$ cat src/rtl/lut_config_loader.sv
// Bit-serial configuration loader for a bank of LUTs: assembles LSB-first words and
// writes each one to the next LUT by pulsing its one-hot config enable for one cycle.
`timescale 1ns / 1ps

module lut_config_loader #(
  parameter int unsigned INPUTS   = 4,
  parameter int unsigned MEM_SIZE = 2 ** INPUTS,
  parameter int unsigned NUM_LUTS = 4
) (
  input  logic                cclk,
  input  logic                rst_n,
  input  logic                start,
  input  logic                bit_in,
  input  logic                bit_valid,
  output logic                bit_ready,
  output logic [MEM_SIZE-1:0] config_out,
  output logic [NUM_LUTS-1:0] cen_out,
  output logic                busy,
  output logic                done
);

  localparam int unsigned CntW = $clog2(MEM_SIZE + 1);
  localparam int unsigned IdxW = (NUM_LUTS > 1) ? $clog2(NUM_LUTS) : 1;

  localparam logic [1:0] StIdle  = 2'd0;
  localparam logic [1:0] StShift = 2'd1;
  localparam logic [1:0] StWrite = 2'd2;
  localparam logic [1:0] StDone  = 2'd3;

  logic [1:0]          state_q, state_d;
  logic [CntW-1:0]     cnt_q, cnt_d;
  logic [IdxW-1:0]     idx_q, idx_d;
  logic [MEM_SIZE-1:0] sreg_q, sreg_d;
  logic [MEM_SIZE-1:0] word_q, word_d;
  logic [MEM_SIZE-1:0] sreg_shifted;
  logic                last_bit;
  logic                last_lut;

  // New bits enter at the top so the first accepted bit ends up in bit 0.
  assign sreg_shifted = {bit_in, sreg_q[MEM_SIZE-1:1]};
  assign last_bit     = (cnt_q == CntW'(MEM_SIZE - 1));
  assign last_lut     = (idx_q == IdxW'(NUM_LUTS - 1));

  always_comb begin
    state_d = state_q;
    cnt_d   = cnt_q;
    idx_d   = idx_q;
    sreg_d  = sreg_q;
    word_d  = word_q;
    case (state_q)
      StIdle: begin
        if (start) begin
          state_d = StShift;
          cnt_d   = '0;
          idx_d   = '0;
        end
      end
      StShift: begin
        if (bit_valid) begin
          sreg_d = sreg_shifted;
          cnt_d  = cnt_q + CntW'(1);
          if (last_bit) begin
            // Word is published on the same edge, so it is stable before the enable rises.
            word_d  = sreg_shifted;
            state_d = StWrite;
          end
        end
      end
      StWrite: begin
        if (last_lut) begin
          state_d = StDone;
        end else begin
          idx_d   = idx_q + IdxW'(1);
          cnt_d   = '0;
          state_d = StShift;
        end
      end
      StDone:  state_d = StIdle;
      default: state_d = StIdle;
    endcase
  end

  always_ff @(posedge cclk) begin
    if (!rst_n) begin
      state_q <= StIdle;
      cnt_q   <= '0;
      idx_q   <= '0;
      sreg_q  <= '0;
      word_q  <= '0;
    end else begin
      state_q <= state_d;
      cnt_q   <= cnt_d;
      idx_q   <= idx_d;
      sreg_q  <= sreg_d;
      word_q  <= word_d;
    end
  end

  always_comb begin
    cen_out = '0;
    for (int unsigned i = 0; i < NUM_LUTS; i++) begin
      cen_out[i] = (state_q == StWrite) && (idx_q == IdxW'(i));
    end
  end

  assign bit_ready  = (state_q == StShift);
  assign busy       = (state_q != StIdle);
  assign done       = (state_q == StDone);
  assign config_out = word_q;

endmodule

$ cat config.mk
export PLATFORM = asap7
export DESIGN_NAME = lut_config_loader
export DESIGN_NICKNAME = d
export VERILOG_FILES = /design/src/rtl/lut_config_loader.sv
export SDC_FILE = /design/constraint.sdc
export NUM_CORES = 1
export LEC_CHECK = 0
export BUFFER_PORTS_ARGS = -buffer_cell BUFx2_ASAP7_75t_R
export CORE_MARGIN = 1
export CORE_UTILIZATION = 45
export CORNER = TC
export CTS_CLUSTER_DIAMETER = 20
export DETAILED_ROUTE_END_ITERATION = 12
export GPL_TIMING_DRIVEN = 1
export PLACE_DENSITY = 0.67
export SLEW_MARGIN = 20
export SYNTH_ARGS = -nofsm -noshare
export SYNTH_HDL_FRONTEND = slang
export SYNTH_SLANG_ARGS = --single-unit
$ cat constraint.sdc
# times in ps, capacitances in fF
create_clock -name cclk -period 282 [get_ports cclk]
set_input_delay 84.6 -clock cclk [delete_from_list [all_inputs] [get_ports cclk]]
set_output_delay 84.6 -clock cclk [all_outputs]
set_load 5 [all_outputs]
## Yosys cells after proc, flatten, opt, wreduce, memory -nomap -nowiden

Cells that the tools add are included.

- $add $sub $neg: 2
- Equal/unequal tests: 11
- Muxes and demuxes: 12
- Reductions and logical operators: 14

Operators with widths:

| cell | count |
|---|---|
| $mux 5 | 3 |
| $pmux 5 s3 | 1 |
| $mux 2 | 6 |
| $reduce_and 3->1 | 3 |
| $eq 2x2->1 const B | 4 |
| $pmux 2 s4 | 1 |
| $ne 2x2->1 const B | 3 |
| $add 5x1->5 const B | 1 |
| $eq 5x4->1 const B | 1 |
| $eq 2x1->1 const B | 2 |
| $logic_and 1x1->1 | 4 |
| $logic_not 2->1 | 2 |
| $pmux 2 s2 | 1 |
| $reduce_and 4->1 | 1 |
| $reduce_bool 2->1 | 2 |
| $reduce_bool 3->1 | 1 |
| $add 2x1->2 const B | 1 |
| $ne 2x1->1 const B | 1 |
| $reduce_and 2->1 | 1 |

- Flip-flop bits (word level): 41
- Output and inout port bits: 23
- Logic and storage cells: 44

## Logic depth before layout (Yosys ltp)

Gate-level depths: netlist of run 1.

- Depth after elaboration: 4
- Gate-level depth with buffers: 6
- Depth with buffers taken out: 4

## Worst setup path before layout of run 1

OpenSTA, ideal clock, no wires.

- Path type: reg-to-reg
- Start: register cnt_q[0]
- End: register word_q[2], in the netlist config_out[2]
- Arrival time: 245.3 ps
- Data required time: 261.9 ps
- Setup slack: 16.6 ps
- Cell stages (with the launch flop): 6
- Clock period less this slack: 265.4 ps
- Cells stage by stage: DFFHQNx1 -> OR4x1 -> OR4x2 -> BUFx6f -> NAND2x1 -> OA211x2

- Word-level cells in the longest chain between the ends: 2

RTL lines:

| what | line | text |
|---|---|---|
| from (decl) | 31 | `logic [CntW-1:0] cnt_q, cnt_d;` |
| from (signal assigned) | 92 | `cnt_q <= cnt_d;` |
| $eq 5x4->1 | 41 | `assign last_bit = (cnt_q == CntW'(MEM_SIZE - 1));` |
| $reduce_and 3->1 (no source line) | -- |  |
| to (signal assigned) | 95 | `word_q <= word_d;` |
| to (decl) | 34 | `logic [MEM_SIZE-1:0] word_q, word_d;` |

Every way passes these cells.
A chain may end at the register's enable or synchronous reset.

## Worst setup path in the final report of run 1

- Start: register idx_q[0]
- End: output cen_out[1]

- Word-level cells in the longest chain between the ends: 2

RTL lines:

| what | line | text |
|---|---|---|
| from (decl) | 32 | `logic [IdxW-1:0] idx_q, idx_d;` |
| from (signal assigned) | 93 | `idx_q <= idx_d;` |
| $eq 2x1->1 | 102 | `cen_out[i] = (state_q == StWrite) && (idx_q == IdxW'(i));` |
| $logic_and 1x1->1 | 102 |  |
| to (decl) | 17 | `output logic [NUM_LUTS-1:0] cen_out,` |

Every way passes these cells.

==> results.toml, run 1 <==
[global_routing]
grt_max_degree = 35
grt_pass1_vias = 1676
grt_overflow = 0
grt_pass1_wl_um = 715
track_usage_pct = 6.08

[sta]
rsz0062_at_grt = "true"
finClkSkew_ps = 5.99
tightest_slew_ps = 68.1
relSlewSlack_pct = 78.7
finalHoldViolations = 0
drv_slew = 0
setup_slack_ps = -8.85
fin_crit_sh_pct = 103
fin_crit_ps = 291
setup_violations = 7
fmax_mhz = 3440

[power]
power_density_mw_per_mm2 = 9930
power.total_w = 0.000317
max-vdd-ir-drop_mv = 2.52
cellLeakagePower_nw = 33.1

[yosys]
synthTopCellsByArea = "DFFHQNx1, OA211x2, INVx1"
synth_fp_nets = 213
synthArstFlopShare_pct = 0
yosysMostFrequentCell = "INVx1"
yosysWarnings = 1
synth_comb_area_leader = "compound AO/OA/AOI/OAI gates"
synth_compound_area_share_pct = 22.2
synth.distinct_cells = 22
synth_simple_gate_area_share_pct = 21.2
synth.top_cells.by_count = "INVx1, DFFHQNx1, OA211x2, NAND2x1, OR3x1"
synth_xor_area_share_pct = 0
postSynthCellCount = 208
syn_area_sq_um = 26.1
ys_ff_latch = 40
synth_top_area_cell = "DFFHQNx1"
synth_fa_ha_area_share_pct = 0
syn_area_per_cell_sq_um = 0.125
synth_flop_cell = "DFFHQNx1"
yosys.area.top_type_share_pct = 44.8
yosysSeqAreaShare_pct = 44.8

[critical_path]
slowest_stage = "DFFHQNx2"
cp_cell_sequence = "INVx2 > AND4x1 > BUFx3"
worst-path-max-fanout = 5
critPathKind = "register to output pin"
crit_buf_inv = 2
cp.arrival_ps = 206
cp-start-kind = "register"
worstSetupEndpointType = "output pin"
critical_path.top_delay_family = "flip-flops"
crit_required_ps = 197
slowest_delay_ps = 83

[place]
globalplace.congestion = 0.498
portBuffers = 27
dpl_cell_area_sq_um = 29.3
dp_worst_setup_slack_ps = 15.4
hpwl_um = 270
place_inst = 284

[floorplanning]
io_pins = 28
die_y_um = 9.61
die_area_sq_um = 92.3
start_util_pct = 47.3
fp-row-count = 27
die_w_um = 9.61
core_area_sq_um = 55.1

[cells_and_area]
finish.instance_area_sq_um = 31.9
syn_to_final_growth_pct = 22.6
final_cells = 303
diodes = 0
finalNetCount = 253
fin_util_pct = 57.9
final_layout_size_suffix_gt1_share_pct = 44.2

[route]
routed_wl_um = 419
first_pass_iters = 3
viasPerCell = 5.98
drc_errors = 0
wl_per_cell_um = 1.38
drt-initial-drc-count = 69
antenna_left = 0
vias = 1812

[cts]
clk_latency_ps = 54
cts_tree = "built"
cts_max_level = 2
cts_root_buf = "BUFx2"
clock_sinks = 40
path_clk_slew_ps = 38
cts_buffer_depth = 2
cts_buffers = 5

[worst_hold_path]
worstHoldPathType = "primary input to register"

[status]
violations = "negative setup slack"
run_status = "finished with violations"

[flow_run]
drv_cap = 0
[flip-flops by register name, indices dropped and copies added (netlist names)]
| register | cells |
|---|---|
| config_out | 16 |
| sreg_q | 15 |
| cnt_q | 5 |
| idx_q | 2 |
| state_q | 2 |
[layout make-up]
type	count	area, sq um
Tap cell	54	1.57
Clock buffer	8	0.889
Timing Repair Buffer	48	4.32
Multi-Input combinational cell	111	11.6
Sequential cell	40	11.7
Inverter	42	1.87
Fill cell	314	23.2
[cell usage in the layout, fill, tap and decap left out]
cell type	n
AOI211x1	1
AND5x1	3
OR4x1	1
DFFHQNx2	2
BUFx3	21
AO21x1	9
OAI21x1	1
AO211x2	1
BUFx2	25
DFFHQNx1	38
BUFx4f	1
NOR2x1	5
NAND2x1	17
BUFx6f	7
OR4x2	1
AND2x4	2
AND3x1	4
AND2x2	3
OA21x2	6
BUFx10	2
INVx2	2
OR2x2	2
OA211x2	33
AND4x1	4
NAND2x2	1
NOR3x2	1
OR3x1	16
INVx1	40
[per-stage QoR]
step	hold WS [ps]	TNS, ps
CTS	55.1	-48.6
global route	52.2	-107
finish	55.9	-42.9
detailed placement	75.7	0
floorplan	74.2	0
global placement	75.7	0
[repair_timing]
action                                  in CTS  in global routing
hold buffers                                 0                  0
pin swaps                                    3                  1
endpoints found under the setup margin       7                  7
gates resized for setup                     21                  3
setup buffers                                9                  2
[logic make-up (layout without fill, tap and decap cells)]
kind of cell    Yosys count  after routing
buf+inv                  57             98
flops                    40             40
compound gates           51             51
simple gates             60             60
[report_power, final]
group          switching [W]  internal [W]
Combinational      0.0000179     0.0000156
Clock              0.0000548     0.0000541
Sequential        0.00000184      0.000173
[worst paths after layout]
kind,startpoint,endpoint,slack [ps],cells after the start
min,rst_n,cnt_q[0]$_SDFFE_PN0P_,56,2
max reg2reg,state_q[1]$_SDFFE_PN0P_,config_out[2]$_SDFFE_PN0P_,16,7
max,idx_q[0]$_SDFFE_PN0P_,cen_out[1],-9,3
min reg2reg,sreg_q[14]$_SDFFE_PN0P_,config_out[13]$_SDFFE_PN0P_,72,2
[per-layer routing]
layer	GRT usage [%]	wire, um	up-vias
M2	13.7	176	948
M5	1.91	12	0
M4	2.78	36	17
M7	0	0	-
M3	11.4	194	74
M1	-	-	773
M6	0	0	0
Note: power is estimated with default switching activity, not from simulation.
==> run 2: changes to the inputs <==
Settings changed: ABC_AREA set to 1, GPL_TIMING_DRIVEN 1 to 0, PLACE_DENSITY 0.67 to 0.66.
Clock period 282 ps to 341 ps, I/O delays scaled along.
==> run 2 against run 1 <==
Largest cell class is now multi-input combinational cells. Global-route usage decreased by 0.12 points. Die area increased by 8.2%. The flow now finishes without violations. Hold slack got worse by 4.4 ps. Largest power group unchanged.
==> results.toml, run 2 <==
[status]
run_status = "finished clean"

[power]
max-vdd-ir-drop_mv = 2.15
power_density_mw_per_mm2 = 8990
cellLeakagePower_nw = 30.8

[critical_path]
r2r_start = "cnt_q[2]$_SDFFE_PN0P_"
cp_cell_sequence = "BUFx12 > INVx8 > NOR2x2 > AND3x1 > BUFx3"
slowest_stage = "DFFHQNx1"
startpoint = "state_q[0]$_SDFFE_PN0P_"
critical_path.top_delay_family = "buffers and inverters"
critPathKind = "register to output pin"
ff2ff_path_depth = 7
worstSetupEndpointType = "output pin"
ff2ff_setup_slack_ps = 65
cp-start-kind = "register"
worst-path-max-fanout = 4
crit_required_ps = 239
slowest_delay_ps = 61
crit_buf_inv = 3
reg2reg_to = "config_out[6]$_SDFFE_PN0P_"
cp.arrival_ps = 229

[cts]
clk_latency_ps = 54
cts_buffers = 5
path_clk_slew_ps = 39
cts_buffer_depth = 2
cts_max_level = 2
cts_root_buf = "BUFx2"
cts_tree = "built"
cts.hold.buffers_added = 0
clock_sinks = 40

[sta]
tns_ps = 0
setup_slack_ps = 10.0
fmax_mhz = 3020
finClkSkew_ps = 5.19
fin_crit_ps = 331
fin_crit_sh_pct = 97.1
relSlewSlack_pct = 77.9
rsz0062_at_grt = "false"
drv_slew = 0
hold_ws_ps = 51.5
setup_violations = 0
tightest_slew_ps = 70.8
finalHoldViolations = 0

[floorplanning]
die_y_um = 10.0
core_area_sq_um = 62.2
die_area_sq_um = 99.9
start_util_pct = 46.3
fp-row-count = 29
die_w_um = 10.0
io_pins = 28

[worst_hold_path]
holdPathStages = 1
min_from = "config_out[14]$_SDFFE_PN0P_"
holdPathEnd = "config_out[14]$_SDFFE_PN0P_"
worstHoldPathType = "register to register"

[place]
hpwl_um = 334
dp_worst_setup_slack_ps = 47.1
globalplace.congestion = 0.510
portBuffers = 27
place_inst = 311

[cells_and_area]
final_layout_size_suffix_gt1_share_pct = 27.5
largest_reg_flops = 16
fin_util_pct = 54.5
finalNetCount = 269
layout_common_cells = "DFFHQNx1, BUFx2, AOI21x1"
diodes = 0
layout_commonest_cell = "DFFHQNx1"
syn_to_final_growth_pct = 17.8
final_cells = 323
fillers = 337

[flow_run]
drv_cap = 0

[yosys]
yosysMostFrequentCell = "DFFHQNx1"
synth_top_area_cell = "DFFHQNx1"
synthArstFlopShare_pct = 0
synth_fp_nets = 231
ys_ff_latch = 40
syn_area_sq_um = 28.8
synthTopCellsByArea = "DFFHQNx1, AOI21x1, NAND2x1"
yosysWarnings = 1
yosys.area.top_type_share_pct = 40.5
postSynthCellCount = 226
synth.distinct_cells = 23
synth_flop_cell = "DFFHQNx1"
synth.top_cells.by_count = "DFFHQNx1, AOI21x1, INVx1, NAND2x1"
yosysSeqAreaShare_pct = 40.5
syn_area_per_cell_sq_um = 0.127

[route]
wl_per_cell_um = 1.42
routed-wl-m4_um = 23
first_pass_iters = 2
antenna_left = 0
routedLengthm2_um = 198
viasPerCell = 5.73
vias = 1852
drc_errors = 0
m3_length_um = 220
routed_wl_um = 458
drt-initial-drc-count = 32

[global_routing]
grt_pass1_vias = 1712
track_usage_pct = 5.96
grt_max_degree = 13
grt_overflow = 0
grt_pass1_wl_um = 756
run 2: worst register-to-register path: stages, from the launching register on:
cell and delay, ps:
DFFHQNx1 72, NOR2x1 30, NAND3x1 45, INVx2 21, NAND2x2 33, BUFx12f 33
NAND2x1 16, AOI21x1 11
run 2: per-layer routing:
metal  global-route usage, %  part of all wire, %
M2                      13.0                   43
M3                      11.4                   48
M4                      2.38                  5.0
M5                      2.14                  3.3
M6                         0                    0
M7                         0                    0
run 2: cell families after synthesis:
logic type / synth area share (%)
and+or+nand+nor: 24.0
buffers and inverters: 10.4
DFF: 40.5
AOI/OAI and AO/OA: 25.1
run 2: where the power goes:
group          switching (W)  total [W]  internal, W  leakage [nW]
combinational      0.0000329  0.0000530    0.0000200          20.7
clock              0.0000469  0.0000990    0.0000521          1.26
sequential        0.00000549   0.000152     0.000147          8.83
run 2: area by class of cell:
cell class | instances | area, sq um | area share, %
Buffer | 11 | 1.22 | 3.61
Tap cell | 58 | 1.69 | 4.99
Timing Repair Buffer | 31 | 2.35 | 6.93
Sequential cell | 40 | 11.7 | 34.4
Clock buffer | 8 | 0.991 | 2.93
Inverter | 36 | 1.74 | 5.12
Multi-Input combinational cell | 139 | 14.2 | 42.0
run 2: how the worst max path moves through the flow:
stage,endpoint,slack (ps),cells past startpoint
finish,cen_out[2],10,5
CTS,cen_out[1],1,5
global route,cen_out[3],0.6,6
detailed placement,config_out[9]$_SDFFE_PN0P_,47,7
global placement,config_out[7]$_SDFFE_PN0P_,46,7
floorplan,cen_out[3],73,5
run 2: through the flow:
| step | power (W) | cell area, sq um |
|---|---|---|
| 2_1_floorplan | 0.000203 | 28.8 |
| 3_3_place_gp | 0.000210 | 32.4 |
| 3_5_place_dp | 0.000211 | 32.4 |
| 4_1_cts | 0.000305 | 33.5 |
| 5_1_grt | 0.000312 | 33.9 |
| 6_report | 0.000304 | 33.9 |
run 2: repair_timing:
| action | CTS | global route |
|---|---|---|
| gates cloned | 0 | 0 |
| pin swaps | 2 | 1 |
| setup buffers | 0 | 4 |
| gates resized for setup | 2 | 3 |
| setup endpoints to repair | 3 | 3 |
==> run 3: changes to the inputs <==
Settings changed: CELL_PAD_IN_SITES_DETAIL_PLACEMENT set to 0, CELL_PAD_IN_SITES_GLOBAL_PLACEMENT set to 2, CORE_UTILIZATION 45 to 40, PLACE_DENSITY 0.66 to not set, PLACE_DENSITY_LB_ADDON set to 0.1.
==> run 3 against run 2 <==
Via count fell by 0.54%. Total power increased by 1.4%. Critical path depth unchanged. Global-route usage down 0.12 points. Core utilization fell by 6.4 points. Critical path type unchanged. Highest routed layer unchanged.
==> results.toml, run 3 (synthesis results as in run 2) <==
[floorplanning]
core_area_sq_um = 70.5
fp-row-count = 31
start_util_pct = 40.8
die_y_um = 10.5
io_pins = 28
die_w_um = 10.5
die_area_sq_um = 110

[global_routing]
grt_pass1_vias = 1807
grt_max_degree = 13
grt_overflow = 0
grt_pass1_wl_um = 823
track_usage_pct = 5.84

[cells_and_area]
final_layout_size_suffix_gt1_share_pct = 27.0
layout_common_cells = "DFFHQNx1, BUFx2, AOI21x1"
largest_reg_flops = 16
fin_util_pct = 48.1
diodes = 0
layout_commonest_cell = "DFFHQNx1"
finalNetCount = 268
syn_to_final_growth_pct = 17.9

[route]
routed-wl-m4_um = 24
m3_length_um = 228
drt-initial-drc-count = 9
antenna_left = 0
drc_errors = 0
routed_wl_um = 484
wl_per_cell_um = 1.49
vias = 1842
first_pass_iters = 3
viasPerCell = 5.67
routedLengthm2_um = 214

[sta]
tns_ps = 0
setup_violations = 0
drv_slew = 0
relSlewSlack_pct = 77.6
tightest_slew_ps = 71.6
fmax_mhz = 3040
rsz0062_at_grt = "false"
fin_crit_ps = 329
finClkSkew_ps = 5.26
fin_crit_sh_pct = 96.6
finalHoldViolations = 0

[critical_path]
crit_required_ps = 239
cp.arrival_ps = 227
cp-start-kind = "register"
ff2ff_setup_slack_ps = 63
critPathKind = "register to output pin"
worst-path-max-fanout = 5
worstSetupEndpointType = "output pin"

[cts]
clock_sinks = 40
cts.hold.buffers_added = 0
cts_max_level = 2
cts_buffer_depth = 2
cts_tree = "built"
path_clk_slew_ps = 38
clk_latency_ps = 54
cts_root_buf = "BUFx2"
cts_buffers = 5

[place]
globalplace.congestion = 0.518
portBuffers = 27
hpwl_um = 357

[power]
max-vdd-ir-drop_mv = 2.28
power_density_mw_per_mm2 = 9100
cellLeakagePower_nw = 30.7

[status]
run_status = "finished clean"

[flow_run]
drv_cap = 0

[worst_hold_path]
worstHoldPathType = "register to register"
run 3: cell types whose count changed in the layout (fill, tap and decap cells not counted), sizes merged:
cell,before,now
BUF,50,48
run 3: final cells by class:
cell class | instances | area, sq um
fill | 411 | 36.6
inverter | 36 | 1.74
sequential | 40 | 11.7
timing repair buffer | 30 | 2.26
clock buffer | 7 | 1.01
tap | 62 | 1.81
multi-input combinational | 139 | 14.2
buffer | 11 | 1.22
run 3: routing by layer:
layer | up-vias | track usage [%] | share of wire [%]
M1 | 792 | - | -
M2 | 965 | 13.1 | 44
M3 | 61 | 11.3 | 47
M4 | 24 | 1.91 | 5.0
M5 | 0 | 2.14 | 3.5
M6 | 0 | 0 | 0
M7 | - | 0 | 0
run 3: report_power, final:
part           internal (W)  switching, W  total [W]
Combinational     0.0000200     0.0000331  0.0000531
Sequential         0.000147    0.00000553   0.000153
Clock             0.0000563     0.0000467   0.000103
Total              0.000223     0.0000853   0.000309
run 3: per-stage QoR:
stage / power [W] / cell area, sq um / hold WS, ps / instances / worst slack [ps]
2_1_floorplan: 0.000203 / 28.8 / 51.1 / 226 / 72.7
3_3_place_gp: 0.000211 / 32.5 / 52.6 / 315 / 44.6
3_5_place_dp: 0.000211 / 32.5 / 52.9 / 315 / 44.2
4_1_cts: 0.000310 / 33.8 / 51.2 / 323 / 4.74
5_1_grt: 0.000317 / 33.9 / 54.2 / 325 / 3.35
6_report: 0.000309 / 33.9 / 50.8 / 325 / 11.6
run 3: final timing paths:
kind	endpoint	depth (start not counted)	start
setup / recovery	cen_out[1]	5	state_q[0]$_SDFFE_PN0P_
hold / removal	sreg_q[1]$_SDFFE_PN0P_	1	sreg_q[1]$_SDFFE_PN0P_
setup reg to reg	config_out[6]$_SDFFE_PN0P_	7	cnt_q[2]$_SDFFE_PN0P_
hold reg to reg	sreg_q[1]$_SDFFE_PN0P_	1	sreg_q[1]$_SDFFE_PN0P_
run 3: repair_timing:
| item | CTS | global route |
|---|---|---|
| setup endpoints to repair | 3 | 2 |
| setup buffers | 1 | 2 |
| resized for setup | 4 | 1 |
| cloned | 0 | 0 |
| pin swaps | 2 | 2 |
run 3: critical path, stage by stage (launching register included):
cell and delay, ps:
DFFHQNx1 61, BUFx12 28, INVx8 9, NOR2x2 15, AND3x1 32, BUFx3 26
